**config.mk**
```make
export PLATFORM = ihp-sg13g2
export DESIGN_NAME = garage_door_plant
export DESIGN_NICKNAME = d
export VERILOG_FILES = /design/src/rtl/garage_door_plant.sv
export SDC_FILE = /design/constraint.sdc
export NUM_CORES = 1
export LEC_CHECK = 0
export BUFFER_PORTS_ARGS = -buffer_cell sg13g2_buf_4
export CAP_MARGIN = 20
export CORE_ASPECT_RATIO = 0.8
export CORE_UTILIZATION = 25
export DETAILED_ROUTE_END_ITERATION = 8
export SYNTH_ARGS = -nofsm -noshare
export SYNTH_HDL_FRONTEND = slang
export SYNTH_SLANG_ARGS = --single-unit
```
**constraint.sdc**
```tcl
create_clock -name clk -period 3 [get_ports clk]
set_input_delay 0.3 -clock clk [delete_from_list [all_inputs] [get_ports clk]]
set_output_delay 0.3 -clock clk [all_outputs]
set_load 0.01 [all_outputs]
```
**src/rtl/garage_door_plant.sv**
```systemverilog
// Behavioural plant model of a motorised garage door.
// The controller drives raise/lower motor commands; the plant integrates them
// into a door position (one step every STEP_DIV clocks) and reports the limit
// switches. Asserting both commands together latches a FAULT, which only
// fault_clr releases. An obstruction stalls travel without leaving the motion
// state, so the step prescaler resumes exactly where it stopped.
module garage_door_plant #(
   parameter int TRAVEL    = 100,  // steps from fully closed to fully open, 1..255
   parameter int STEP_DIV  = 4,    // clock cycles per position step, 1..255
   parameter bit INIT_OPEN = 1'b0  // 1: door comes out of reset fully open
) (
   input  logic       clk,
   input  logic       rst,
   input  logic       up_m,
   input  logic       dn_m,
   input  logic       obstruct,
   input  logic       fault_clr,
   output logic       up_max,
   output logic       dn_max,
   output logic [7:0] pos,
   output logic       moving,
   output logic       fault
);

   typedef enum logic [1:0] {
      STOP  = 2'd0,
      RISE  = 2'd1,
      FALL  = 2'd2,
      FAULT = 2'd3
   } state_t;

   localparam logic [7:0] POS_MAX  = 8'(TRAVEL);
   localparam logic [7:0] PSC_LAST = 8'(STEP_DIV - 1);
   localparam logic [7:0] POS_RST  = INIT_OPEN ? POS_MAX : 8'd0;

   state_t     state;
   state_t     state_nxt;
   logic [7:0] pos_nxt;
   logic [7:0] psc;
   logic [7:0] psc_nxt;
   logic       both_m;
   logic       step_due;

   // Both motors energised at once is the illegal command that trips FAULT.
   assign both_m   = up_m & dn_m;
   // The prescaler has reached its last count: this cycle moves the door.
   assign step_due = (psc == PSC_LAST);

   // State register: FSM state, door position and step prescaler.
   // NOTE: sequential state is updated only with non-blocking assignments so
   // every register samples the pre-edge values of the others.
   always_ff @(posedge clk or negedge rst) begin
      if (!rst) begin
         state <= STOP;
         pos   <= POS_RST;
         psc   <= 8'd0;
      end else begin
         state <= state_nxt;
         pos   <= pos_nxt;
         psc   <= psc_nxt;
      end
   end

   // Next-state logic: transitions, position stepping and prescaler update.
   always_comb begin
      // NOTE: every target gets a default before the case, so no path can
      // leave a value unassigned and infer a latch.
      state_nxt = state;
      pos_nxt   = pos;
      psc_nxt   = psc;

      unique case (state)
         STOP: begin
            psc_nxt = 8'd0;
            if (both_m) begin
               state_nxt = FAULT;
            end else if (up_m && (pos < POS_MAX)) begin
               state_nxt = RISE;
            end else if (dn_m && (pos != 8'd0)) begin
               state_nxt = FALL;
            end
         end

         RISE: begin
            if (both_m) begin
               state_nxt = FAULT;
               psc_nxt   = 8'd0;
            end else if (!up_m) begin
               // Released, or reversed (dn_m alone): both park in STOP for one
               // cycle so a reversal restarts the prescaler from zero.
               state_nxt = STOP;
               psc_nxt   = 8'd0;
            end else if (obstruct) begin
               // Stalled: hold position and prescaler, stay in RISE.
               state_nxt = RISE;
            end else if (pos >= POS_MAX) begin
               // Already at the top; never step past the limit.
               state_nxt = STOP;
               psc_nxt   = 8'd0;
            end else if (step_due) begin
               pos_nxt = pos + 8'd1;
               psc_nxt = 8'd0;
               if (pos == (POS_MAX - 8'd1)) begin
                  state_nxt = STOP;
               end
            end else begin
               psc_nxt = psc + 8'd1;
            end
         end

         FALL: begin
            if (both_m) begin
               state_nxt = FAULT;
               psc_nxt   = 8'd0;
            end else if (!dn_m) begin
               // Released, or reversed (up_m alone): one STOP cycle first.
               state_nxt = STOP;
               psc_nxt   = 8'd0;
            end else if (obstruct) begin
               state_nxt = FALL;
            end else if (pos == 8'd0) begin
               // Already at the bottom; never wrap below zero.
               state_nxt = STOP;
               psc_nxt   = 8'd0;
            end else if (step_due) begin
               pos_nxt = pos - 8'd1;
               psc_nxt = 8'd0;
               if (pos == 8'd1) begin
                  state_nxt = STOP;
               end
            end else begin
               psc_nxt = psc + 8'd1;
            end
         end

         FAULT: begin
            // Sticky until an explicit clear that is not itself illegal.
            psc_nxt = 8'd0;
            if (fault_clr && !both_m) begin
               state_nxt = STOP;
            end
         end

         default: begin
            state_nxt = STOP;
            psc_nxt   = 8'd0;
         end
      endcase
   end

   // Output decode: status flags from the state, limit switches from pos.
   always_comb begin
      moving = (state == RISE) || (state == FALL);
      fault  = (state == FAULT);
      up_max = (pos == POS_MAX);
      dn_max = (pos == 8'd0);
   end

   // Position can never leave the physical travel range.
   a_pos_range: assert property (@(posedge clk) disable iff (!rst)
      pos <= POS_MAX);

   // The prescaler never counts past its last value.
   a_psc_range: assert property (@(posedge clk) disable iff (!rst)
      psc <= PSC_LAST);

   // Outside motion the prescaler is always parked at zero.
   a_psc_idle: assert property (@(posedge clk) disable iff (!rst)
      !moving |-> (psc == 8'd0));

endmodule

```
Word level (Yosys, flattened, before mapping):

Cells that the tools add are included.

* flip-flop bits (word level): 18
* input bits: 6
* output and inout port bits: 12
* logic and storage cells: 85

* add/sub/neg operators: 3
* magnitude comparators: 2
* equal/unequal tests: 25
* muxes and demuxes: 38
* bitwise gates (word level): 1
* reductions and logical operators: 13

Operator list (number)
* 2-to-1 mux 8 bit: 19
* 2-to-1 mux 2 bit: 16
* inequality test 6 bit (second input constant): 4
* one-hot mux 8 bit (3 select lines): 1
* inequality test 2 bit (second input constant): 10
* adder 8 x 1 -> 8 bit (second input constant): 2
* == test 8 x 7 -> 1 bit (second input constant): 2
* one-hot mux 8 bit (2 select lines): 1
* inequality test 4 bit (second input constant): 3
* AND reduction 11 bit: 1
* == test 8 x 1 -> 1 bit (second input constant): 1
* == test 8 x 2 -> 1 bit (second input constant): 1
* >= comparator 8 x 7 -> 1 bit (second input constant): 1
* logical NOT 8 bit: 1
* < comparator 8 x 7 -> 1 bit (second input constant): 1
* one-hot mux 2 bit (4 select lines): 1
* nonzero test 8 bit: 1
* subtractor 8 x 1 -> 8 bit (second input constant): 1
* AND reduction 6 bit: 1
* == test 2 bit (second input constant): 2
* logical AND 1 bit: 3
* == test 2 x 1 -> 1 bit (second input constant): 1
* logical NOT 2 bit: 1
* inequality test 2 x 1 -> 1 bit (second input constant): 1
* other kinds (6): 6

Longest topological paths before layout:

Gate-level depths: netlist of the first run.

* word-level depth: 8
* gate-level depth with buffers: 7
* gate-level depth less buffers: 6

Least setup slack after synthesis of the first run:

No wires, ideal clock.

* path type: register to register
* start point: register pos[3]
* end point: register psc[7]
* setup time: 0.119 ns
* data arrival time: 1.069 ns
* required time: 2.881 ns
* setup slack: 1.812 ns
* cell stages (with the launch flop): 7
* path buffers: 1
* period minus slack after synthesis: 1.188 ns
* cell sequence: dfrbpq_1 > nor4_2 > nand3_1 > a22oi_1 > buf_8 > o21ai_1 > a21o_1

* longest elaborated chain between the ends: 6
* elaborated cells on any way between the ends: 11
* those cells by class: order compare: 1; mux: 9; reduce/logical: 1

RTL lines
* from (decl): line 20 `output logic [7:0] pos,`
* from (signal assigned): line 59 `pos <= pos_nxt;`
* >= comparator 8 x 7 -> 1 bit / logical NOT 8 bit (equally long branches): line 96, 121
* 2-to-1 mux 8 bit, on equally long branches: line 96, 121
* 2-to-1 mux 8 bit, on equally long branches: line 93, 119
* 2-to-1 mux 8 bit, on equally long branches: line 88, 115
* 2-to-1 mux 8 bit, on equally long branches: line 85, 112
* one-hot mux 8 bit (3 select lines) (*): line 72 `unique case (state)`
* to (signal assigned): line 60 `psc <= psc_nxt;`
* to (decl): line 39 `logic [7:0] psc;`

Mark *: on every way between the ends. The rest lies on a longest branch, timed or not. The select of a mux whose other input is x is not followed.
A chain may end at the register's enable or synchronous reset.

Worst setup path after layout of the first run:

* start point: register pos[3]
* end point: register psc[4]

Same word-level chain as after synthesis.

==> flow_summary.toml, run 1 <==
[layout]
layout_commonest_cell = "buf_4"
antenna_cells = 0
layout.cells.non_filler = 178
postLayoutCellArea_um2 = 2522
seqCellArea_um2 = 881.8
final_cell_mix = "buf_4 (22), dfrbpq_1 (18), o21ai_1 (15)"
layout-drive-gt1-share_pct = 15.17
area_growth_syn_to_layout_pct = 14.12
multi_input_area_um2 = 1219
final_nets = 184
nFillCells = 585

[floorplanning]
fp.coreArea_um2 = 8306
rows = 21
die_y_um = 119.1
ios = 18
tap-cell-count = 0
start_util_pct = 26.61
floorplan.die_area_um2 = 16690
dieWidth_um = 140.1

[timing]
drv_fanout = 0
drv_slew = 0
fin_crit_sh_pct = 51.57
fmax_ghz = 0.6464
holdWs_ps = 298.4
timing.final.hold_violations = 0
post-route-min-period_ps = 1547
finClkSkew_ps = 3.251
rsz0062_at_grt = "false"
tightest_slew_ps = 433.6
setup_tns_ps = 0
max_slew_margin_pct = 82.71
setup-violations-final = 0

[run]
cap_violations = 0

[global_routing]
grt_max_degree = 9
grt_usage_pct = 3.884
antenna_found_initial = 0
grt-ovfl-total = 0
grt_pass1_wl_mm = 7.408
grt_pass1_vias = 1224

[power]
pwr-share-comb_pct = 19.8
pwr-share-seq_pct = 59.0
p_sw_uw = 135.9
p_int_uw = 449.3
leakage_nw = 366.7
p_sw_share_pct = 23.22
power_density_nw_per_um2 = 232.2
p_clk_share_pct = 21.2
power.total_uw = 585.6
ir_worst_vdd_mv = 1.885

[clocking]
clockRootBuffer = "buf_4"
hold_buffers = 0
clock_path_buffers = 2
clk_latency_ps = 190
cts.clk_slew.worst_paths_ps = 40
htreeDepth = 2
cts_inserted_buffers = 5
ctsResizeCount = 0
clock_sink_count = 18
post-cts-setup-buffers = 0
cts_tree = "done"

[placement]
dp_cells = 171
dpl.hpwl_mm = 3.289
place_area_um2 = 2439
io_buffers = 17
gp_congestion = 0.4696

[critical_path]
endpoint_kind = "flip-flop"
critPathArrivalTime_ps = 1620
ff2ff_setup_slack_ps = 1450
regToRegEndpoint = "psc[4]$_DFFE_PN0P_"
worstSetupPathType = "reg2reg"
endpoint = "psc[4]$_DFFE_PN0P_"
r2r_cells = 6
cp_max_fo = 8
critPathLaunchType = "flip-flop"
startpoint = "pos[3]$_DFFE_PN0P_"
worstPathRequired_ps = 3070
worstReg2RegStart = "pos[3]$_DFFE_PN0P_"

[logic_synthesis]
synth.largest_area_cell = "dfrbpq_1"
synth.top_cell.area_share_pct = 39.91
synthCells = 152
syn_area_um2 = 2210
synth_nets = 158
synth-seq-cells = 18
synth.area.top_cells = "dfrbpq_1 (40%), o21ai_1 (6.2%), nor4_1 (4.9%), and2_1 (4.1%), nor3_1 (4.1%)"
ys_warn_count = 1
synth_seq_area_share_pct = 39.91
ys_types = 27
avgSynthCellArea_um2 = 14.54

[routing]
dr_total_vias = 1157
postRouteWirelength_mm = 4.359
wl_per_cell_um = 24.49
drt_first_pass_iters = 4
drc = 0
wl_metal3_mm = 2.332
drtIter0Drc = 88
viasPerCell = 6.500
routed-wl-metal4_um = 34
detail-route-antenna-nets = 0
metal2Wirelength_mm = 1.992

[hold_path]
hp-class = "in2async"

[outcome]
outcome = "finished, final reports clean"
## state kept, by name, indices dropped and copies added (netlist names)
name	flops
psc	8
state	2
pos	8
## cells by family (layout without fill, tap and decap cells)
logic type / count (synthesis) / after routing / synth area share, %
AOI/OAI and AO/OA: 33 / 33 / 14.85
xor gates and xnor gates: 8 / 8 / 5.255
buffers and inverters: 13 / 39 / 4.927
DFF: 18 / 18 / 39.91
and+or+nand+nor: 80 / 80 / 35.06
## power groups by stage
stage	combinational (mW)	sequential, mW	clock, mW
2_1_floorplan	0.0862	0.347	0
3_3_place_gp	0.114	0.349	0
3_5_place_dp	0.116	0.349	0
4_1_cts	0.117	0.345	0.127
5_1_grt	0.131	0.347	0.138
6_report	0.116	0.346	0.124
## layer usage
layer   up-vias  global-route usage, %  part of all wire [%]
Metal5        -                      0                     0
Metal3       15                  7.285                    53
Metal1      609                      -                     -
Metal4        0                      0                  0.78
Metal2      533                  8.338                    46
## per-stage QoR
stage                     utilization, %  setup slack [ps]
after floorplan                        -              1812
after global placement             29.36              1496
after detailed placement           29.36              1467
after CTS                          30.36              1454
after global routing               30.36              1304
final                              30.36              1453
## worst max-delay path, stage by stage (launching register included)
cell and delay [ps]:
dfrbpq_1 260, nor4_2 200, nand3_1 220, a22oi_1 290
buf_1 230, o21ai_1 100, a21o_1 120
## worst min-delay path by stage
| stage | from | endpoint | slack [ps] | cells after the start |
|---|---|---|---|---|
| floorplan | psc[7]$_DFFE_PN0P_ | psc[7]$_DFFE_PN0P_ | 300 | 1 |
| global placement | psc[7]$_DFFE_PN0P_ | psc[7]$_DFFE_PN0P_ | 310 | 1 |
| detailed placement | psc[7]$_DFFE_PN0P_ | psc[7]$_DFFE_PN0P_ | 310 | 1 |
| CTS | rst | pos[1]$_DFFE_PN0P_ | 300 | 1 |
| global route | rst | pos[1]$_DFFE_PN0P_ | 290 | 1 |
| finish | rst | pos[1]$_DFFE_PN0P_ | 300 | 1 |
## synthesized netlist by cell type
| library cell | n |
|---|---|
| dfrbpq_1 | 18 |
| o21ai_1 | 15 |
| and2_1 | 10 |
| inv_1 | 10 |
| nor2_1 | 10 |
| nor3_1 | 10 |
| nor4_1 | 10 |
| nand2_1 | 8 |
| a21oi_1 | 7 |
| nand3_1 | 7 |
| a22oi_1 | 6 |
| a21o_1 | 5 |
| xor2_1 | 5 |
| and3_1 | 4 |
| nor2b_1 | 4 |
| or2_1 | 4 |
| nand4_1 | 3 |
| xnor2_1 | 3 |
| and4_1 | 2 |
| buf_8 | 2 |
| nand2b_1 | 2 |
| nand2b_2 | 2 |
| buf_1 | 1 |
| nor2b_2 | 1 |
| nor4_2 | 1 |
| or2_2 | 1 |
| or3_1 | 1 |
## area by class of cell
cell class / count / area share [%]
clock buffer: 5 / 2.878
inverter: 10 / 2.158
clock inverter: 2 / 0.4317
multi-input combinational: 121 / 48.35
timing repair buffer: 22 / 11.22
sequential: 18 / 34.96
(Power assumes the default switching activity.)
==> run 2, diff against run 1 <==
clock period = 1.25 ns   (was 3 ns; I/O delays follow)
==> run 2 against run 1 <==
Against the previous run:
- routed wire length grew 2.3%
- die area is the same
- critical path type unchanged
- via count grew 5.7%
- highest routed layer is now Metal5
- largest cell class unchanged
==> flow_summary.toml, run 2 (same netlist as run 1, synthesis figures left out) <==
[layout]
nFillCells = 551
layout.cells.non_filler = 194
final_nets = 200
area_growth_syn_to_layout_pct = 21.51
seqCellArea_um2 = 889.1
multi_input_area_um2 = 1241
layout_commonest_cell = "buf_4"
reg.largest.list = "pos: 8 flops, psc: 8 flops, state: 2 flops"
layout-drive-gt1-share_pct = 21.13
final_util_pct = 32.33
antenna_cells = 0
final_cell_mix = "buf_4 (23), o21ai_1 (15), buf_1 (15)"

[floorplanning]
fp.coreArea_um2 = 8306
start_util_pct = 26.61
die_y_um = 119.1
rows = 21
ios = 18
floorplan.die_area_um2 = 16690
dieWidth_um = 140.1
tap-cell-count = 0

[timing]
timing.final.hold_violations = 0
drv_slew = 0
post-route-min-period_ps = 1148
fmax_ghz = 0.8711
drv_fanout = 0
finClkSkew_ps = 8.409
setup-violations-final = 0
max_slew_margin_pct = 89.73
rsz0062_at_grt = "true"
tightest_slew_ps = 257.5
fin_crit_sh_pct = 91.84

[power]
ir_worst_vdd_mv = 5.115
power.total_mw = 1.433
leakage_nw = 364.2
power_density_nw_per_um2 = 533.5

[global_routing]
antenna_found_initial = 0
grt_max_degree = 9
grt_usage_pct = 4.043
grt-ovfl-total = 0
grt_pass1_vias = 1270
grt_pass1_wl_mm = 7.603

[critical_path]
endpoint_kind = "flip-flop"
worstSetupPathType = "reg2reg"
cp_max_fo = 8
regToRegEndpoint = "pos[6]$_DFFE_PN0P_"
worstPathRequired_ps = 1320
worstReg2RegStart = "state[0]$_DFFE_PN0P_"
r2r_cells = 5
critPathLaunchType = "flip-flop"
ff2ff_setup_slack_ps = 100
critPathArrivalTime_ps = 1220

[clocking]
cts.clk_slew.worst_paths_ps = 50
clock_sink_count = 18
clk_latency_ps = 190
cts_tree = "done"
clockRootBuffer = "buf_4"
cts_inserted_buffers = 5
clock_path_buffers = 2
htreeDepth = 2

[run]
cap_violations = 0

[outcome]
outcome = "finished, final reports clean"

[hold_path]
hp-class = "in2async"

[placement]
dp_cells = 182
gp_congestion = 0.4701
dpl.hpwl_mm = 3.455
io_buffers = 17

[routing]
drt_first_pass_iters = 4
detail-route-antenna-nets = 0
drc = 0
dr_total_vias = 1223
drtIter0Drc = 78
postRouteWirelength_mm = 4.461
viasPerCell = 6.304
wl_per_cell_um = 22.99
==> run 2: worst max-delay path, stage by stage (launching register included) <==
cell	delay, ps
dfrbpq_2	220
nand2b_2	180
nor4_1	280
a22oi_1	110
nor3_1	120
xor2_1	120
==> run 2: power breakdown <==
part / total (mW) / switching [mW] / internal (mW)
logic: 0.301 / 0.155 / 0.145
registers: 0.839 / 0.0319 / 0.807
clock network: 0.293 / 0.141 / 0.152
total: 1.43 / 0.328 / 1.10
==> run 2: stage by stage <==
step                instance area [um^2]  worst slack (ps)  setup TNS (ps)  hold slack [ps]
finish                              2685             102.0               0            129.8
global placement                    2529             34.50               0            314.9
detailed placement                  2529             35.56               0            319.4
floorplan                           2210             61.72               0            222.0
CTS                                 2613             21.81               0            130.5
global route                        2685            -4.602          -4.602            120.7
==> run 2: how the worst max path moves through the flow <==
stage	slack, ps	start	to
2_1_floorplan	60	pos[3]$_DFFE_PN0P_	psc[7]$_DFFE_PN0P_
3_3_place_gp	30	state[0]$_DFFE_PN0P_	psc[6]$_DFFE_PN0P_
3_5_place_dp	40	pos[4]$_DFFE_PN0P_	psc[7]$_DFFE_PN0P_
4_1_cts	20	state[0]$_DFFE_PN0P_	psc[4]$_DFFE_PN0P_
5_1_grt	-5	pos[2]$_DFFE_PN0P_	psc[7]$_DFFE_PN0P_
6_report	100	state[0]$_DFFE_PN0P_	pos[6]$_DFFE_PN0P_
==> run 2: routing by layer <==
| layer | share of wire (%) | vias up | wire (um) | GRT usage (%) |
|---|---|---|---|---|
| Metal4 | 1.0 | 2 | 46 | 0 |
| Metal2 | 43 | 566 | 1924 | 8.197 |
| Metal5 | 0.16 | - | 7 | 0 |
| Metal1 | - | 639 | - | - |
| Metal3 | 56 | 16 | 2483 | 7.942 |
==> run 2: final cells by class <==
type	count	share of cell area [%]
clock buffer	5	2.703
multi-input combinational	121	46.22
sequential	18	33.11
inverter	10	2.095
timing repair buffer	38	15.47
clock inverter	2	0.4054
==> run 2: what timing repair did <==
item                                    CTS  global route
endpoints found under the setup margin    0            15
gates resized for setup                   0            11
hold buffers                              0             0
setup buffers                             0             5
==> run 3, diff against run 2 <==
PLACE_DENSITY = 0.45   (was not set)
==> run 3 against run 2 <==
Against the previous run:
- setup slack worse by 25 ps
- flip-flop and latch count unchanged
- count of clock-buffer cells in the layout unchanged
- largest power group unchanged
==> flow_summary.toml, run 3 (same netlist as run 1, synthesis figures left out) <==
[layout]
antenna_cells = 0
final_nets = 205
final_cell_mix = "buf_4 (22), buf_1 (21), dfrbpq_1 (16)"
area_growth_syn_to_layout_pct = 23.97
layout-drive-gt1-share_pct = 20.10
reg.largest.list = "pos: 8 flops, psc: 8 flops, state: 2 flops"
layout.cells.non_filler = 199
layout_commonest_cell = "buf_4"
postLayoutCellArea_um2 = 2740

[routing]
viasPerCell = 6.281
detail-route-antenna-nets = 0
postRouteWirelength_mm = 4.798
drc = 0
drt_first_pass_iters = 4
routed-wl-metal4_um = 110
drtIter0Drc = 68
wl_per_cell_um = 24.11
wl_metal3_mm = 2.258
maxUsedRoutingLayer = "Metal4"
metal2Wirelength_mm = 2.430
dr_total_vias = 1250

[placement]
io_buffers = 17
gp_congestion = 0.4523
dpl.hpwl_mm = 3.797
dp_cells = 190
place_ws_ps = 30.27
place_area_um2 = 2580

[power]
p_int_mw = 1.111
pwr-share-seq_pct = 56.3
p_sw_share_pct = 23.73
ir_worst_vdd_mv = 5.708
pwr-share-comb_pct = 23.1
p_sw_uw = 345.8
power_density_nw_per_um2 = 531.9
p_clk_share_pct = 20.5
leakage_nw = 358.0

[timing]
setup-violations-final = 0
drv_slew = 0
layout_setup_ws_ps = 76.52
fmax_ghz = 0.8522
max_slew_margin_pct = 90.12
finClkSkew_ps = 4.999
drv_fanout = 0
tightest_slew_ps = 247.8
post-route-min-period_ps = 1173
timing.final.hold_violations = 0
fin_crit_sh_pct = 93.88

[global_routing]
grt-ovfl-total = 0
antenna_found_initial = 0
grt_pass1_vias = 1265
grt_usage_pct = 4.237
grt_pass1_wl_mm = 7.761
grt_max_degree = 9

[critical_path]
critPathLaunchType = "flip-flop"
endpoint_kind = "output port"
critPathArrivalTime_ps = 1050
worstPathRequired_ps = 1120
worstSetupPathType = "reg2out"
worstReg2RegStart = "pos[4]$_DFFE_PN0P_"
cp_max_fo = 3
startpoint = "pos[4]$_DFFE_PN0P_"

[floorplanning]
tap-cell-count = 0
die_y_um = 119.1
rows = 21
fp.coreArea_um2 = 8306
ios = 18
start_util_pct = 26.61
floorplan.die_area_um2 = 16690
dieWidth_um = 140.1

[clocking]
hold_buffers = 0
clockRootBuffer = "buf_4"
cts_tree = "done"
clock_sink_count = 18
cts.clk_slew.worst_paths_ps = 40
htreeDepth = 2
clk_latency_ps = 190
clock_path_buffers = 2
cts_inserted_buffers = 5

[hold_path]
hp-class = "in2async"

[outcome]
outcome = "finished, final reports clean"

[run]
cap_violations = 0
## run 3: critical path: stages, from the launching register on
cell and delay (ps):
dfrbpq_2 190, nor4_2 180, nand3_1 150, buf_2 110, buf_1 80, inv_2 40, buf_4 90
## run 3: final timing paths
kind,cells past startpoint,slack [ps],end
setup / recovery,6,80,dn_max
max in group asynchronous,2,820,psc[0]$_DFFE_PN0P_
min in group clk,3,180,state[0]$_DFFE_PN0P_
hold / removal,1,120,pos[5]$_DFFE_PN0P_
setup reg to reg,6,80,psc[5]$_DFFE_PN0P_
hold reg to reg,1,330,psc[7]$_DFFE_PN0P_
## run 3: area by class of cell
| class | instances | area (um^2) |
|---|---|---|
| timing repair buffer | 43 | 459.0 |
| clock buffer | 5 | 72.58 |
| inverter | 10 | 56.25 |
| fill | 563 | 5567 |
| multi-input combinational | 121 | 1256 |
| sequential | 18 | 885.4 |
| clock inverter | 2 | 10.89 |
## run 3: timing repair
item,CTS,global route
setup buffers,0,2
endpoints found under the setup margin,0,16
resized for setup,0,10
## run 3: power groups by stage
stage	combinational [mW]	clock [mW]	sequential [mW]
floorplan	0.207	0	0.832
global placement	0.307	0	0.829
detailed placement	0.311	0	0.829
CTS	0.313	0.305	0.820
global route	0.371	0.332	0.826
finish	0.337	0.299	0.821
## run 3: through the flow
step | util, % | hold slack [ps] | setup TNS (ps) | power (mW)
after floorplan | - | 222.0 | 0 | 1.039
after global placement | 31.06 | 314.1 | 0 | 1.136
after detailed placement | 31.06 | 311.6 | 0 | 1.140
after CTS | 32.07 | 112.7 | 0 | 1.438
after global routing | 32.98 | 101.6 | -11.89 | 1.528
final | 32.98 | 116.9 | 0 | 1.457
## run 3: layer usage
layer / vias to the layer above / track usage [%]
Metal2: 581 / 10.68
Metal5: - / 0
Metal3: 19 / 6.756
Metal4: 0 / 0
Metal1: 650 / -
